--- src/rtl/stage_sequencer.sv ---
// Top-level sequencer: steps through NUM_STAGES sub-FSMs with a
// begin/done handshake, then drains each stage's result to the UART.
module stage_sequencer #(
  parameter int NUM_STAGES    = 4,
  parameter int WAIT_WIDTH    = 13,
  parameter int TIMEOUT_WIDTH = 16,
  parameter int SEL_WIDTH     = 3
) (
  input  logic                  clk,
  input  logic                  reset,
  input  logic                  start,
  input  logic                  abort,
  input  logic [WAIT_WIDTH-1:0] wait_len,
  output logic [NUM_STAGES-1:0] begin_stage,
  input  logic [NUM_STAGES-1:0] done_stage,
  output logic [SEL_WIDTH-1:0]  uartsel,
  output logic                  busy,
  output logic                  done,
  output logic                  error,
  output logic [SEL_WIDTH-1:0]  err_stage
);

  typedef enum logic [2:0] {
    IDLE,
    START,
    WAIT_DONE,
    WAIT_UART,
    FINISH,
    ERROR
  } state_t;

  localparam logic [SEL_WIDTH-1:0] LAST =
    SEL_WIDTH'(NUM_STAGES - 1);

  state_t                   state;
  logic [SEL_WIDTH-1:0]     idx;
  logic [SEL_WIDTH-1:0]     err_q;
  logic [TIMEOUT_WIDTH-1:0] tcount;
  logic [WAIT_WIDTH-1:0]    wcount;
  logic [WAIT_WIDTH-1:0]    wait_q;

  always_ff @(posedge clk) begin
    if (!reset) begin
      state  <= IDLE;
      idx    <= '0;
      err_q  <= '0;
      tcount <= '0;
      wcount <= '0;
      wait_q <= '0;
    end else if (abort) begin
      state <= IDLE;
      idx   <= '0;
      err_q <= '0;
    end else begin
      unique case (state)
        IDLE, FINISH: begin
          if (start) begin
            state  <= START;
            idx    <= '0;
            wait_q <= wait_len;
          end
        end
        START: begin
          state  <= WAIT_DONE;
          tcount <= '0;
        end
        WAIT_DONE: begin
          // A completion in the timeout cycle still counts
          if (done_stage[idx]) begin
            state  <= WAIT_UART;
            wcount <= '0;
          end else if (&tcount) begin
            state <= ERROR;
            err_q <= idx;
          end else begin
            tcount <= tcount + 1'b1;
          end
        end
        WAIT_UART: begin
          if (wcount == wait_q) begin
            if (idx == LAST) begin
              state <= FINISH;
            end else begin
              state <= START;
              idx   <= idx + 1'b1;
            end
          end else begin
            wcount <= wcount + 1'b1;
          end
        end
        ERROR: state <= ERROR;
        default: state <= IDLE;
      endcase
    end
  end

  assign begin_stage = (state == START) ?
    (NUM_STAGES'(1) << idx) : '0;
  assign uartsel = (state == WAIT_UART) ?
    (idx + 1'b1) : '0;
  assign busy = (state == START) ||
    (state == WAIT_DONE) || (state == WAIT_UART);
  assign done      = (state == FINISH);
  assign error     = (state == ERROR);
  assign err_stage = err_q;

endmodule

--- config.mk ---
export PLATFORM = asap7
export DESIGN_NAME = stage_sequencer
export DESIGN_NICKNAME = d
export VERILOG_FILES = /design/src/rtl/stage_sequencer.sv
export SDC_FILE = /design/constraint.sdc
export NUM_CORES = 1
export LEC_CHECK = 0
export BUFFER_PORTS_ARGS = -buffer_cell BUFx4_ASAP7_75t_R
export CORE_UTILIZATION = 45
export CORNER = TC
export CTS_CLUSTER_SIZE = 28
export DETAILED_ROUTE_END_ITERATION = 10
export HOLD_SLACK_MARGIN = 10.0
export PLACE_DENSITY_LB_ADDON = 0.2
export SLEW_MARGIN = 25
export SYNTH_ARGS = -nofsm -noshare
export SYNTH_HDL_FRONTEND = slang
export SYNTH_SLANG_ARGS = --single-unit
--- constraint.sdc ---
# times in ps, capacitances in fF
create_clock -name clk -period 737 [get_ports clk]
set_clock_uncertainty 20 [all_clocks]
set_input_delay 73.7 -clock clk [delete_from_list [all_inputs] [get_ports clk]]
set_output_delay 73.7 -clock clk [all_outputs]
set_load 10 [all_outputs]
--- asap7_excerpts/config.mk ---
# Some lines of asap7/config.mk
# The design's config.mk overrides what is set with ?=.
export DONT_USE_CELLS          = *x1p*_ASAP7* *xp*_ASAP7*
export DONT_USE_CELLS          += SDF* ICG*
export PLACE_DENSITY ?= 0.60
export MIN_ROUTING_LAYER       ?= M2
export MIN_CLK_ROUTING_LAYER   ?= M4
export MAX_ROUTING_LAYER       ?= M7
--- asap7_excerpts/tech.lef ---
# Some lines of asap7/lef/asap7_tech_1x_201209.lef
LAYER M1
  TYPE ROUTING ;
  DIRECTION VERTICAL ;
  PITCH 0.036 ;
  WIDTH 0.018 ;
END M1
LAYER M2
  TYPE ROUTING ;
  DIRECTION HORIZONTAL ;
  WIDTH 0.018 ;
  PITCH 0.045 0.036 ;
END M2
LAYER M3
  TYPE ROUTING ;
  DIRECTION VERTICAL ;
  PITCH 0.036 ;
  WIDTH 0.018 ;
END M3
LAYER M4
  TYPE ROUTING ;
  DIRECTION HORIZONTAL ;
  PITCH 0.048 ;
  WIDTH 0.024 ;
END M4
LAYER M5
  TYPE ROUTING ;
  DIRECTION VERTICAL ;
  PITCH 0.048 ;
  WIDTH 0.024 ;
END M5
LAYER M6
  TYPE ROUTING ;
  DIRECTION HORIZONTAL ;
  PITCH 0.064 ;
  WIDTH 0.032 ;
END M6
LAYER M7
  TYPE ROUTING ;
  DIRECTION VERTICAL ;
  PITCH 0.064 ;
  WIDTH 0.032 ;
  TYPE ROUTING ;
  DIRECTION VERTICAL ;
END M7
# Some lines of asap7/lef/asap7sc7p5t_28_R_1x_220121a.lef
SITE asap7sc7p5t
  CLASS CORE ;
  SIZE 0.054 BY 0.270 ;
END asap7sc7p5t
--- asap7_excerpts/setRC.tcl ---
# Some lines of asap7/setRC.tcl
# kohm/um and fF/um, for estimates until the routed wires are extracted.
set_layer_rc -layer M2 -resistance 4.62311E-02 -capacitance 1.84542E-01
set_layer_rc -layer M3 -resistance 3.63251E-02 -capacitance 1.53955E-01
set_layer_rc -layer M4 -resistance 2.03083E-02 -capacitance 1.89434E-01
set_layer_rc -layer M5 -resistance 1.93005E-02 -capacitance 1.71593E-01
set_layer_rc -layer M6 -resistance 1.18619E-02 -capacitance 1.76146E-01
set_layer_rc -layer M7 -resistance 1.25311E-02 -capacitance 1.47030E-01
set_wire_rc -signal -resistance 3.23151E-02 -capacitance 1.73323E-01
set_wire_rc -clock -resistance 5.13971E-02 -capacitance 1.44549E-01
--- asap7_excerpts/cells.lib ---
/* Parts of the Liberty data used for synthesis and timing (excerpt, values as in the source).
   Cells: for some kinds of gate, the type with the most instances after synthesis of run 1. It also
   covers part of the worst setup path after synthesis of run 1. Delay tables are given for some
   arcs of that path. Of an arc's conditions, only those that set its delay on the path are kept.
   All files have the units and conditions of the first. Other cells, attributes and tables are
   omitted. */
/* asap7/lib/NLDM/asap7sc7p5t_AO_RVT_TT_nldm_211120.lib.gz */
library (asap7sc7p5t_AO_RVT_TT_nldm_211120) {
  delay_model : table_lookup;
  capacitive_load_unit (1,ff);
  leakage_power_unit : "1pW";
  time_unit : "1ps";
  voltage_unit : "1V";
  nom_temperature : 25;
  nom_voltage : 0.7;
  operating_conditions (PVT_0P7V_25C) {
    process : 1;
    temperature : 25;
    voltage : 0.7;
  }
  lu_table_template (delay_template_7x7_x1) {
    variable_1 : input_net_transition;
    variable_2 : total_output_net_capacitance;
  }
  cell (AO21x1_ASAP7_75t_R) {
    area : 0.08748;
    pin (Y) {
      direction : output;
      function : "(A1 * A2) + (B)";
      max_capacitance : 46.08;
      timing () {
        related_pin : "B";
        timing_sense : positive_unate;
        timing_type : combinational;
        when : "(!A1 * A2)";
        cell_fall (delay_template_7x7_x1) {
          index_1 ("5, 10, 20, 40, 80, 160, 320");
          index_2 ("0.72, 1.44, 2.88, 5.76, 11.52, 23.04, 46.08");
          values ( \
            "20.81, 23.8612, 29.1279, 38.7999, 57.5879, 94.9455, 169.559", \
            "22.0584, 25.1099, 30.3734, 40.0511, 58.8442, 96.2096, 170.819", \
            "24.6174, 27.6486, 32.9208, 42.6057, 61.4042, 98.7667, 173.379", \
            "28.9417, 32.0751, 37.433, 47.1668, 65.987, 103.329, 177.942", \
            "35.149, 38.4277, 43.9538, 53.8348, 72.8262, 110.203, 184.794", \
            "44.1108, 47.6239, 53.3742, 63.4855, 82.4563, 120.003, 194.66", \
            "57.3373, 61.3034, 67.5283, 77.9373, 96.9572, 134.506, 209.271" \
          );
        }
      }
    }
    pin (A1) {
      direction : input;
      capacitance : 0.556025;
      rise_capacitance : 0.556025;
      fall_capacitance : 0.547479;
    }
    pin (A2) {
      direction : input;
      capacitance : 0.57002;
      rise_capacitance : 0.57002;
      fall_capacitance : 0.56961;
    }
    pin (B) {
      direction : input;
      capacitance : 0.570737;
      rise_capacitance : 0.56451;
      fall_capacitance : 0.570737;
    }
  }
}
/* asap7/lib/NLDM/asap7sc7p5t_INVBUF_RVT_TT_nldm_220122.lib.gz */
library (asap7sc7p5t_INVBUF_RVT_TT_nldm_211120) {
  cell (INVx1_ASAP7_75t_R) {
    area : 0.04374;
    leakage_power () {
      value : 51.1588;
    }
    pin (Y) {
      direction : output;
      function : "!A";
      max_capacitance : 46.08;
    }
    pin (A) {
      direction : input;
      capacitance : 0.619928;
      rise_capacitance : 0.619928;
      fall_capacitance : 0.619647;
    }
  }
}
/* asap7/lib/NLDM/asap7sc7p5t_OA_RVT_TT_nldm_211120.lib.gz */
library (asap7sc7p5t_OA_RVT_TT_nldm_211120) {
  cell (OA211x2_ASAP7_75t_R) {
    area : 0.11664;
    leakage_power () {
      value : 158.446;
    }
    pin (Y) {
      direction : output;
      function : "(A1 * B * C) + (A2 * B * C)";
      max_capacitance : 92.16;
    }
    pin (A1) {
      direction : input;
      capacitance : 0.488092;
      rise_capacitance : 0.483123;
      fall_capacitance : 0.488092;
    }
    pin (A2) {
      direction : input;
      capacitance : 0.516908;
      rise_capacitance : 0.516651;
      fall_capacitance : 0.516908;
    }
    pin (B) {
      direction : input;
      capacitance : 0.393812;
      rise_capacitance : 0.393812;
      fall_capacitance : 0.387549;
    }
    pin (C) {
      direction : input;
      capacitance : 0.404454;
      rise_capacitance : 0.404454;
      fall_capacitance : 0.395856;
    }
  }
}
/* asap7/lib/NLDM/asap7sc7p5t_SEQ_RVT_TT_nldm_220123.lib */
library (asap7sc7p5t_SEQ_RVT_TT_nldm_220123) {
  cell (DFFHQNx1_ASAP7_75t_R) {
    area : 0.2916;
    leakage_power () {
      value : 229.737;
    }
    pin (QN) {
      direction : output;
      function : "IQN";
      max_capacitance : 46.08;
    }
    pin (CLK) {
      direction : input;
      capacitance : 0.474736;
      rise_capacitance : 0.474467;
      fall_capacitance : 0.474736;
    }
    pin (D) {
      direction : input;
      capacitance : 0.558822;
      rise_capacitance : 0.558822;
      fall_capacitance : 0.555706;
    }
    ff (IQN,IQNN) {
      clocked_on : "CLK";
      next_state : "!D";
    }
  }
}
/* asap7/lib/NLDM/asap7sc7p5t_SIMPLE_RVT_TT_nldm_211120.lib.gz */
library (asap7sc7p5t_SIMPLE_RVT_TT_nldm_211120) {
  lu_table_template (delay_template_7x7_x1) {
    variable_1 : input_net_transition;
    variable_2 : total_output_net_capacitance;
  }
  cell (OR3x1_ASAP7_75t_R) {
    area : 0.08748;
    leakage_power () {
      value : 98.7865;
    }
    pin (Y) {
      direction : output;
      function : "(A) + (B) + (C)";
      max_capacitance : 46.08;
      timing () {
        related_pin : "A";
        timing_sense : positive_unate;
        timing_type : combinational;
        cell_fall (delay_template_7x7_x1) {
          index_1 ("5, 10, 20, 40, 80, 160, 320");
          index_2 ("0.72, 1.44, 2.88, 5.76, 11.52, 23.04, 46.08");
          values ( \
            "25.7458, 29.3404, 35.2803, 45.5561, 64.7056, 102.143, 176.808", \
            "26.7856, 30.3813, 36.3023, 46.604, 65.7187, 103.179, 177.828", \
            "29.6559, 33.2429, 39.1567, 49.4658, 68.614, 106.062, 180.722", \
            "35.1281, 38.7962, 44.7739, 55.0552, 74.2353, 111.694, 186.353", \
            "43.2963, 47.0516, 53.1983, 63.8639, 83.2008, 120.714, 195.362", \
            "55.0486, 59.0514, 65.3853, 75.8466, 95.5756, 133.269, 208.129", \
            "72.1277, 76.5694, 83.3569, 94.335, 113.851, 151.605, 226.904" \
          );
        }
      }
    }
    pin (A) {
      direction : input;
      capacitance : 0.591509;
      rise_capacitance : 0.591509;
      fall_capacitance : 0.589412;
    }
    pin (B) {
      direction : input;
      capacitance : 0.553062;
      rise_capacitance : 0.541743;
      fall_capacitance : 0.553062;
    }
    pin (C) {
      direction : input;
      capacitance : 0.553348;
      rise_capacitance : 0.540973;
      fall_capacitance : 0.553348;
    }
  }
}
== The excerpt's cells in the synthesized netlist of run 1 ==
{| class="wikitable"
|+ Instances and area
! cell type !! number !! area of all instances (µm²)
|-
| DFFHQNx1 || 51 || 14.872
|-
| INVx1 || 35 || 1.531
|-
| OA211x2 || 27 || 3.149
|-
| OR3x1 || 24 || 2.100
|-
| AO21x1 || 16 || 1.400
|-
| other types (26) || 201 || 20.776
|-
| all cells || 354 || 43.827
|}

== Cell delays on the worst setup path before layout of run 1 ==
OpenSTA, ideal clock, no wires.

* Path type: flip-flop to flip-flop
* Clock arrival at the launching flip-flop: 0.0 ps

{| class="wikitable"
|+ Arcs
! cell type !! arc !! edges !! slew at the input (ps) !! fanout !! load (fF) !! arc delay (ps)
|-
| DFFHQNx1 || CLK -> QN || rise -> fall || 0.0 || 5 || 2.83 || 56.9
|-
| OR3x1 || A -> Y || fall -> fall || 34.7 || 5 || 2.78 || 42.9
|-
| OR5x1 || D -> Y || fall -> fall || 25.8 || 1 || 0.63 || 48.3
|-
| BUFx3 || A -> Y || fall -> fall || 15.6 || 7 || 5.17 || 25.6
|-
| OR4x2 || C -> Y || fall -> fall || 16.3 || 6 || 4.16 || 55.1
|-
| AO221x1 || B1 -> Y || fall -> fall || 27.0 || 4 || 2.66 || 41.4
|-
| AO21x1 || B -> Y || fall -> fall || 24.9 || 1 || 0.40 || 24.3
|-
| OA211x2 || C -> Y || fall -> fall || 8.1 || 1 || 0.56 || 35.5
|}

* Data arrival time: 330.0 ps
* Required time: 710.2 ps
* Setup slack: 380.2 ps

==> tab_implementation.tex, run 1 <==
\begin{tabular}{lr}
\hline
Metric & Value \\
\hline
\multicolumn{2}{l}{\textbf{Drt}} \\
Length of the first detailed-routing pass in iterations & 3 \\
Vias after detailed routing & 3,189 \\
DR top layer & M5 \\
WL final & 796 µm \\
DRT iter0 DRCs & 95 \\
Amount of wire on M3 after detailed routing & 387 µm \\
Drt drc & 0 \\
Count of antenna-violating nets left after detailed routing & 0 \\
Via density per instance & 7.15 \\
DRT M2 WL & 328 µm \\
Routed wl M4 & 58 µm \\
Wirelength per Cell & 1.78 µm \\
\multicolumn{2}{l}{\textbf{Timing}} \\
Number of failing setup endpoints in the final timing report & 0 \\
Transition time at the pin with the least slew margin & 219 ps \\
Setup total negative slack & 0 ps \\
Post-route minimum period & 444 ps \\
Fmax achieved & 2.25 GHz \\
Portion of the clock cycle consumed by the worst path in the final layout & 60.2\% \\
RSZ-0062 raised after global routing & false \\
Tightest slew margin relative to the limit & 31.5\% \\
Final Hold Viols & 0 \\
Max-slew violations & 0 \\
\multicolumn{2}{l}{\textbf{Hold path}} \\
Tightest Hold Check Type & in2reg \\
\multicolumn{2}{l}{\textbf{Yosys}} \\
Post-Synthesis Cell Area & 43.8 µm² \\
Fraction of post-synthesis cell area in the top cell type by area & 33.9\% \\
Post-synth top cells & DFFHQNx1, INVx1, OA211x2 \\
Number of distinct standard cells referenced by the synthesized netlist & 31 \\
Mean post-synth cell area & 0.124 µm² \\
Yosys top cell by area & DFFHQNx1 \\
Number of warnings issued by yosys & 1 \\
Portion of the post-synthesis area used by sequential elements & 33.9\% \\
Cells taking the most area after synthesis & DFFHQNx1, OA211x2, OR3x1 \\
Most common cell in the netlist & DFFHQNx1 \\
Syn\_nets & 375 \\
Fraction of synthesis flops using an asynchronous set or reset pin & 0\% \\
Most used DFF post-synth & DFFHQNx1 \\
Seq cells post-synth & 51 \\
Synth Instances & 354 \\
\multicolumn{2}{l}{\textbf{Final layout}} \\
Area of combinational cells with multiple inputs & 25.8 µm² \\
Layout overhead on the synthesized area & 11.3\% \\
Proportion of layout cells with a drive suffix above 1 & 34.2\% \\
Area occupied by registers & 14.9 µm² \\
Diodes inserted & 0 \\
Filler cell count & 498 \\
Net count, final & 394 \\
\multicolumn{2}{l}{\textbf{Power and ir drop}} \\
Static power due to leakage & 44.5 nW \\
Internal power summed over all cells & 0.123 mW \\
Final Total Pwr & 0.165 mW \\
Clock group share of total power & 33.2\% \\
Fraction of power spent switching nets & 25.2\% \\
Switching power of the nets & 0.0415 mW \\
Max rail drop VDD & 1.56 mV \\
Power Dens Cells & 3380 nW/µm² \\
Logic pwr share & 14.8\% \\
Power share of the sequential group & 52.0\% \\
\multicolumn{2}{l}{\textbf{Clock tree}} \\
Register clock-pin slew on the reported worst setup and hold paths & 48 ps \\
Total number of H-tree levels & 2 \\
Maximum count of clock buffers along a single path & 2 \\
TritonCTS clock tree & done \\
Clock root cell & BUFx2 \\
Post-CTS setup buffers & 0 \\
Clock net sink count & 51 \\
Total clock buffers created by CTS & 5 \\
Worst-skew pair later-pin latency & 60 ps \\
\multicolumn{2}{l}{\textbf{Die}} \\
Die height & 11.9 µm \\
Area of the die & 141 µm² \\
Ports & 34 \\
Die span in x & 11.9 µm \\
Cell Rows & 36 \\
Initial core utilization & 45.9\% \\
Placeable core area & 95.5 µm² \\
\multicolumn{2}{l}{\textbf{Placed design}} \\
Final RePlAce weighted congestion & 0.523 \\
Count of port buffers added during placement & 33 \\
Half-perimeter wire length of the detailed placement result & 572 µm \\
\multicolumn{2}{l}{\textbf{Setup path}} \\
Worst Path Required & 778 ps \\
Count of buffering cells on the critical path with inverters included & 1 \\
Delay contributed by the slowest stage of the critical path & 86 ps \\
WS Path Type & reg2reg \\
Critical Path End Type & flip-flop \\
Startpoint kind of the worst setup timing path & flip-flop \\
Crit path max-delay family & simple AND/OR/NAND/NOR gates \\
Largest fanout on the critical path & 17 \\
Max stage delay cell, worst path & DFFHQNx1 \\
Critical path's most frequent cell & AND3x1 \\
Critical path, cell by cell & INVx1 > AND3x1 > OAI21x1 > AND3x1 > OA211x2 > OA21x2 \\
Critical Path AT & 485 ps \\
\multicolumn{2}{l}{\textbf{GRT}} \\
Vias in the first global route & 2,965 \\
Residual overflow from global routing & 0 \\
Wire length of the first global-routing pass & 1310 µm \\
Maximum number of pins on one net before global-route repair & 47 \\
GR Util All Layers & 7.09\% \\
\multicolumn{2}{l}{\textbf{Outcome}} \\
Outcome & complete, no violations \\
\multicolumn{2}{l}{\textbf{Flow run}} \\
\# Max-Cap Violations & 0 \\
\hline
\end{tabular}
## power by group through the flow
stage | clock network [mW] | registers (mW) | logic, mW
CTS | 0.0553 | 0.0857 | 0.0244
global placement | 0 | 0.0895 | 0.0242
global route | 0.0576 | 0.0859 | 0.0255
detailed placement | 0 | 0.0895 | 0.0242
floorplan | 0 | 0.0887 | 0.0203
finish | 0.0546 | 0.0857 | 0.0244
## tightest hold or removal path, cell delays in order
cell,delay (ps)
BUFx2,13
BUFx4,24
AOI211x1,11
## final cells by class
class	instances	area share (%)
multi-input cells	246	52.8
clock buffers	8	2.21
inverters	35	3.14
flip-flops and latches	51	30.5
well taps	72	4.30
repair buffers	34	7.05
## metrics by stage
step                cell area (µm²)  std cells  util, %  hold slack [ps]  setup WS (ps)
floorplan                      43.8        354        -             36.2            380
global placement               47.6        437     49.9             38.5            306
detailed placement             47.6        437     49.9             38.7            302
CTS                            48.8        446     51.1             21.2            295
global route                   48.8        446     51.1             19.6            277
finish                         48.8        446     51.1             22.6            293
## kinds of logic after synthesis
logic type / count (synthesis) / share of synthesized area [%]
AND/OR/NAND/NOR: 142 / 29.9
AO/OA/AOI/OAI: 89 / 23.4
buffers and inverters: 57 / 7.29
flip-flops: 51 / 33.9
XOR/XNOR: 15 / 5.49
## metal layers
layer / vias up / GRT usage [%]
M7: - / 0
M6: 0 / 0
M5: 0 / 1.93
M4: 23 / 2.12
M3: 129 / 14.6
M2: 1751 / 15.8
M1: 1286 / -
## flip-flops by register name, indices dropped and copies added, names as in the netlist
name       flops
tcount        16
wait_q        13
wcount        13
err_stage      3
idx            3
state          3
## repair_timing
| action | 4_1_cts | 5_1_grt |
|---|---|---|
| resized for setup | 0 | 0 |
| endpoints found under the hold margin | 1 | 0 |
| hold buffers | 1 | 0 |
## cell usage in the layout, fill, tap and decap left out, types with 2 or more instances in the layout
cell type	n
AOI211x1	3
BUFx4	33
AO221x1	3
OR2x2	4
OR3x1	24
NAND2x1	23
AND5x1	2
AND3x2	2
OA211x2	27
XOR2x2	12
AO21x1	16
INVx1	35
AOI21x1	8
AO32x1	3
OA21x2	17
OR4x1	11
AND2x2	17
OAI21x1	9
AND3x1	22
BUFx2	7
OR5x1	4
DFFHQNx1	51
XNOR2x2	3
AND4x1	9
NOR2x1	21
## worst paths after layout
| path | start | end | slack, ps | cells after the start |
|---|---|---|---|---|
| worst max-delay path | state[1]$_SDFFE_PP0P_ | wcount[8]$_SDFFE_PN0P_ | 293 | 6 |
| worst min-delay path | abort | idx[0]$_SDFFE_PP0P_ | 23 | 3 |
| worst max register to register | state[1]$_SDFFE_PP0P_ | wcount[8]$_SDFFE_PN0P_ | 293 | 6 |
| worst min register to register | tcount[14]$_SDFFE_PN0P_ | tcount[14]$_SDFFE_PN0P_ | 39 | 1 |
(Power assumes the default switching activity.)
==> inputs of run 2 (changes only) <==
- clock period: 737 -> 405 ps (I/O delays scaled with it)
==> tab_implementation.tex, run 2 (synthesized netlist as in run 1, its figures left out) <==
\begin{tabular}{lr}
\hline
Metric & Value \\
\hline
\multicolumn{2}{l}{\textbf{Outcome}} \\
Outcome & complete, no violations \\
\multicolumn{2}{l}{\textbf{Final layout}} \\
Most frequent cells in the layout & DFFHQNx1, BUFx2, INVx1 \\
Layout overhead on the synthesized area & 18.9\% \\
Max reg flops & 16 (unchanged) \\
Registers with the most flip-flops & tcount (16), wait\_q (13), wcount (13) \\
Most common cell after layout, fill and taps aside & DFFHQNx1 \\
Post-route core utilization & 54.5\% (+3.5 points) \\
Final standard cell count with taps included and fillers excluded & 491 (+10\%) \\
Register ranked first by flip-flop count & tcount \\
Proportion of layout cells with a drive suffix above 1 & 41.3\% (+7.1 points) \\
Net count, final & 439 (+11\%) \\
Area of all placed cells without fillers & 52.1 µm² (+6.8\%) \\
Diodes inserted & 0 (unchanged) \\
\multicolumn{2}{l}{\textbf{Die}} \\
Placeable core area & 95.5 µm² (unchanged) \\
Cell Rows & 36 (unchanged) \\
Area of the die & 141 µm² (unchanged) \\
Initial core utilization & 45.9\% (unchanged) \\
Die span in x & 11.9 µm (unchanged) \\
Ports & 34 (unchanged) \\
Die height & 11.9 µm (unchanged) \\
\multicolumn{2}{l}{\textbf{GRT}} \\
GR Util All Layers & 7.38\% (+0.29 points) \\
Residual overflow from global routing & 0 (unchanged) \\
Vias in the first global route & 3,105 (+4.7\%) \\
Maximum number of pins on one net before global-route repair & 47 (unchanged) \\
Wire length of the first global-routing pass & 1380 µm (+5.3\%) \\
\multicolumn{2}{l}{\textbf{Setup path}} \\
Critical Path End Type & flip-flop \\
Critical Path AT & 395 ps (-89 ps) \\
WS Path Type & reg2reg \\
Startpoint kind of the worst setup timing path & flip-flop \\
Worst Path Required & 435 ps (-343 ps) \\
Largest fanout on the critical path & 14 (-3) \\
\multicolumn{2}{l}{\textbf{Drt}} \\
Count of antenna-violating nets left after detailed routing & 0 (unchanged) \\
DRT M2 WL & 346 µm (+5.5\%) \\
Wirelength per Cell & 1.66 µm (-7.0\%) \\
DRT iter0 DRCs & 95 (unchanged) \\
Via density per instance & 6.63 (-7.3\%) \\
Amount of wire on M3 after detailed routing & 399 µm (+3.1\%) \\
Drt drc & 0 (unchanged) \\
Routed wl M4 & 58 µm (unchanged) \\
Vias after detailed routing & 3,254 (+2.0\%) \\
Length of the first detailed-routing pass in iterations & 3 (unchanged) \\
WL final & 815 µm (+2.4\%) \\
\multicolumn{2}{l}{\textbf{Clock tree}} \\
Worst-skew pair later-pin latency & 63 ps (+2 ps) \\
Cells resized by post-CTS repair & 0 (unchanged) \\
Clock net sink count & 51 (unchanged) \\
TritonCTS clock tree & done \\
Register clock-pin slew on the reported worst setup and hold paths & 55 ps (+6 ps) \\
Hold Buf Count CTS & 32 (+31) \\
Post-CTS setup buffers & 0 (unchanged) \\
Clock root cell & BUFx2 \\
Maximum count of clock buffers along a single path & 2 (unchanged) \\
Total number of H-tree levels & 2 (unchanged) \\
Total clock buffers created by CTS & 5 (unchanged) \\
\multicolumn{2}{l}{\textbf{Placed design}} \\
Placed cells & 451 (+3.2\%) \\
Count of port buffers added during placement & 33 (unchanged) \\
Final RePlAce weighted congestion & 0.526 (+0.61\%) \\
Worst slack at placement & 42.6 ps (-260 ps) \\
Half-perimeter wire length of the detailed placement result & 591 µm (+3.4\%) \\
Cell Area, Placed & 48.9 µm² (+2.6\%) \\
\multicolumn{2}{l}{\textbf{Timing}} \\
Transition time at the pin with the least slew margin & 130 ps (-89.0 ps) \\
Final setup slack of the worst path & 39.5 ps (-254 ps) \\
Setup total negative slack & 0 ps (unchanged) \\
Number of failing setup endpoints in the final timing report & 0 (unchanged) \\
Final Hold Viols & 0 (unchanged) \\
RSZ-0062 raised after global routing & false \\
Fmax achieved & 2.74 GHz (+21\%) \\
Max-slew violations & 0 (unchanged) \\
Portion of the clock cycle consumed by the worst path in the final layout & 90.2\% (+30 points) \\
Worst hold slack across all endpoints & 18.6 ps (-3.92 ps) \\
Post-route minimum period & 366 ps (-78.5 ps) \\
Tightest slew margin relative to the limit & 59.3\% (+28 points) \\
\multicolumn{2}{l}{\textbf{Power and ir drop}} \\
Max rail drop VDD & 1.93 mV (+23\%) \\
Power Dens Cells & 5400 nW/µm² (+60\%) \\
Static power due to leakage & 48.7 nW (+9.4\%) \\
Final Total Pwr & 0.282 mW (+71\%) \\
\multicolumn{2}{l}{\textbf{Flow run}} \\
\# Max-Cap Violations & 0 (unchanged) \\
\multicolumn{2}{l}{\textbf{Hold path}} \\
Tightest Hold Check Type & in2reg \\
\hline
\end{tabular}
## run 2: changes by cell type in the layout (fill, tap and decap cells not counted), sizes merged
cell,change
CKINVDC,+1
BUF,+42
INV,+2
## run 2: layout make-up
cell class                      count  area [µm²]
Inverter                           35        1.53
Fill cell                         516        43.4
Clock inverter                      3       0.539
Multi-Input combinational cell    246        25.8
Tap cell                           72        2.10
Timing Repair Buffer               79        6.93
Sequential cell                    51        14.9
Clock buffer                        5       0.365
## run 2: power breakdown
part / switching [mW] / internal, mW
registers: 0.00292 / 0.152
logic: 0.0243 / 0.0268
clock network: 0.0569 / 0.0185
## run 2: metal layers
metal	GRT usage (%)	share of wire, %	vias to the layer above
M5	1.36	1.5	0
M1	-	-	1376
M4	2.04	7.1	20
M3	14.6	49	124
M6	0	0	0
M2	17.9	42	1734
M7	0	0	-
## run 2: final timing paths
kind,from,end,slack (ps),cells past startpoint
hold reg to reg,tcount[14]$_SDFFE_PN0P_,tcount[14]$_SDFFE_PN0P_,40,1
setup reg to reg,wcount[1]$_SDFFE_PN0P_,wcount[11]$_SDFFE_PN0P_,39,7
hold / removal,abort,idx[0]$_SDFFE_PP0P_,19,5
setup / recovery,wcount[1]$_SDFFE_PN0P_,wcount[11]$_SDFFE_PN0P_,39,7
## run 2: worst max-delay path, cell delays in order, from the launching register on
cell and delay [ps]:
DFFHQNx1 77, XOR2x2 34, OR4x1 42, OR5x1 56, AND3x1 53, BUFx3 39, NOR2x1 10, OA21x2 22
==> inputs of run 3 (changes only) <==
==> constraint.sdc (replaced) <==
# times in ps, capacitances in fF
create_clock -name clk -period 405 [get_ports clk]
set_clock_uncertainty 20 [all_clocks]
set_input_delay 60.75 -clock clk [delete_from_list [all_inputs] [get_ports clk]]
set_output_delay 60.75 -clock clk [all_outputs]
set_load 10 [all_outputs]
==> tab_implementation.tex, run 3 (synthesized netlist as in run 1, its figures left out) <==
\begin{tabular}{lr}
\hline
Metric & Value \\
\hline
\multicolumn{2}{l}{\textbf{Setup path}} \\
Critical Path AT & 302 ps (-93 ps) \\
Largest fanout on the critical path & 13 (-1) \\
Worst Path Required & 324 ps (-111 ps) \\
Delay contributed by the slowest stage of the critical path & 70 ps (-7 ps) \\
WS Path Type & reg2out \\
Max stage delay cell, worst path & AND3x1 \\
Critical path, cell by cell & INVx1 > AND3x1 > NAND2x1 > INVx1 > BUFx4 \\
Crit path max-delay family & simple AND/OR/NAND/NOR gates \\
Critical Path End Type & output pin \\
Startpoint kind of the worst setup timing path & flip-flop \\
Count of buffering cells on the critical path with inverters included & 3 (+2) \\
Critical path's most frequent cell & INVx1 \\
\multicolumn{2}{l}{\textbf{Die}} \\
Area of the die & 141 µm² (unchanged) \\
Cell Rows & 36 (unchanged) \\
Die span in x & 11.9 µm (unchanged) \\
Ports & 34 (unchanged) \\
Initial core utilization & 45.9\% (unchanged) \\
Die height & 11.9 µm (unchanged) \\
Placeable core area & 95.5 µm² (unchanged) \\
\multicolumn{2}{l}{\textbf{Final layout}} \\
Most common cell after layout, fill and taps aside & DFFHQNx1 \\
Area of combinational cells with multiple inputs & 25.8 µm² (unchanged) \\
Layout overhead on the synthesized area & 16.2\% \\
Max reg flops & 16 (unchanged) \\
Area of all placed cells without fillers & 50.9 µm² (-2.2\%) \\
Post-route core utilization & 53.3\% (-1.2 points) \\
Filler cell count & 505 (-2.1\%) \\
Net count, final & 423 (-3.6\%) \\
Final standard cell count with taps included and fillers excluded & 475 (-3.3\%) \\
Most frequent cells in the layout & DFFHQNx1, INVx1, BUFx4 \\
Proportion of layout cells with a drive suffix above 1 & 39.0\% (-2.3 points) \\
Register ranked first by flip-flop count & tcount \\
Area occupied by registers & 14.9 µm² (unchanged) \\
Registers with the most flip-flops & tcount (16), wait\_q (13), wcount (13) \\
Diodes inserted & 0 (unchanged) \\
\multicolumn{2}{l}{\textbf{Clock tree}} \\
Clock net sink count & 51 (unchanged) \\
Total number of H-tree levels & 2 (unchanged) \\
Maximum count of clock buffers along a single path & 2 (unchanged) \\
Post-CTS setup buffers & 0 (unchanged) \\
Total clock buffers created by CTS & 5 (unchanged) \\
TritonCTS clock tree & done \\
Register clock-pin slew on the reported worst setup and hold paths & 55 ps (about the same) \\
Worst-skew pair later-pin latency & 63 ps (about the same) \\
Clock root cell & BUFx2 \\
\multicolumn{2}{l}{\textbf{Power and ir drop}} \\
Power Dens Cells & 5480 nW/µm² (+1.4\%) \\
Static power due to leakage & 47.5 nW (-2.4\%) \\
Max rail drop VDD & 1.93 mV (+0.13\%) \\
Final Total Pwr & 0.279 mW (-0.90\%) \\
\multicolumn{2}{l}{\textbf{GRT}} \\
Wire length of the first global-routing pass & 1360 µm (-2.0\%) \\
Residual overflow from global routing & 0 (unchanged) \\
GR Util All Layers & 7.26\% (-0.12 points) \\
Vias in the first global route & 3,016 (-2.9\%) \\
Maximum number of pins on one net before global-route repair & 47 (unchanged) \\
\multicolumn{2}{l}{\textbf{Placed design}} \\
Final RePlAce weighted congestion & 0.526 (unchanged) \\
Worst slack at placement & 42.6 ps (unchanged) \\
Half-perimeter wire length of the detailed placement result & 591 µm (unchanged) \\
Cell Area, Placed & 48.9 µm² (unchanged) \\
Placed cells & 451 (unchanged) \\
Count of port buffers added during placement & 33 (unchanged) \\
\multicolumn{2}{l}{\textbf{Timing}} \\
Fmax achieved & 2.61 GHz (-4.6\%) \\
Worst hold slack across all endpoints & 23.6 ps (+4.94 ps) \\
Post-route minimum period & 383 ps (+17.5 ps) \\
Tightest slew margin relative to the limit & 59.8\% (+0.43 points) \\
Final Hold Viols & 0 (unchanged) \\
Transition time at the pin with the least slew margin & 129 ps (-1.38 ps) \\
Final setup slack of the worst path & 22.0 ps (-17.5 ps) \\
RSZ-0062 raised after global routing & false \\
Number of failing setup endpoints in the final timing report & 0 (unchanged) \\
Portion of the clock cycle consumed by the worst path in the final layout & 94.6\% (+4.3 points) \\
Setup total negative slack & 0 ps (unchanged) \\
Max-slew violations & 0 (unchanged) \\
\multicolumn{2}{l}{\textbf{Drt}} \\
Count of antenna-violating nets left after detailed routing & 0 (unchanged) \\
WL final & 811 µm (-0.49\%) \\
Wirelength per Cell & 1.71 µm (+2.9\%) \\
DRT iter0 DRCs & 110 (+16\%) \\
Via density per instance & 6.70 (+1.1\%) \\
Drt drc & 0 (unchanged) \\
Vias after detailed routing & 3,182 (-2.2\%) \\
Length of the first detailed-routing pass in iterations & 3 (unchanged) \\
\multicolumn{2}{l}{\textbf{Hold path}} \\
Tightest Hold Check Type & in2reg \\
\multicolumn{2}{l}{\textbf{Flow run}} \\
\# Max-Cap Violations & 0 (unchanged) \\
\multicolumn{2}{l}{\textbf{Outcome}} \\
Outcome & complete, no violations \\
\hline
\end{tabular}
run 3: changes by cell type in the layout (fill, tap and decap cells not counted):
cell / change
BUFx2: -16
run 3: routing by layer:
metal  share of wire [%]  track usage (%)  wire (µm)  vias to the layer above
M4                   6.5             2.06         53                       22
M3                    49             14.3        399                      125
M2                    43             17.7        345                     1691
M5                   1.5             1.36         12                        0
M6                     0                0          0                        0
M7                     0                0          0                        -
M1                     -                -          -                     1344
run 3: worst paths after layout:
kind,end,depth (start not counted),slack (ps),startpoint
setup / recovery,uartsel[1],5,22,state[1]$_SDFFE_PP0P_
hold / removal,idx[0]$_SDFFE_PP0P_,4,24,abort
setup reg to reg,wcount[11]$_SDFFE_PN0P_,7,38,wcount[1]$_SDFFE_PN0P_
hold reg to reg,tcount[14]$_SDFFE_PN0P_,1,40,tcount[14]$_SDFFE_PN0P_
run 3: cell type report:
| class | instances | area share (%) |
|---|---|---|
| multi-input combinational | 246 | 50.6 |
| clock buffer | 5 | 0.716 |
| sequential | 51 | 29.2 |
| timing repair buffer | 63 | 11.3 |
| clock inverter | 3 | 1.06 |
| inverter | 35 | 3.01 |
| tap | 72 | 4.12 |
run 3: power breakdown:
part | switching (mW) | internal, mW
clock network | 0.0567 | 0.0185
logic | 0.0238 | 0.0249
registers | 0.00291 | 0.152
total | 0.0834 | 0.196
run 3: repair_timing:
item	CTS	global route
hold buffers	15	1
hold endpoints to repair	14	1
gates resized for setup	0	0
run 3: tightest hold or removal path: cells and delay by family:
family                 cells  cell delay [ps]
buffers and inverters      3               55
AOI/OAI and AO/OA          1               10
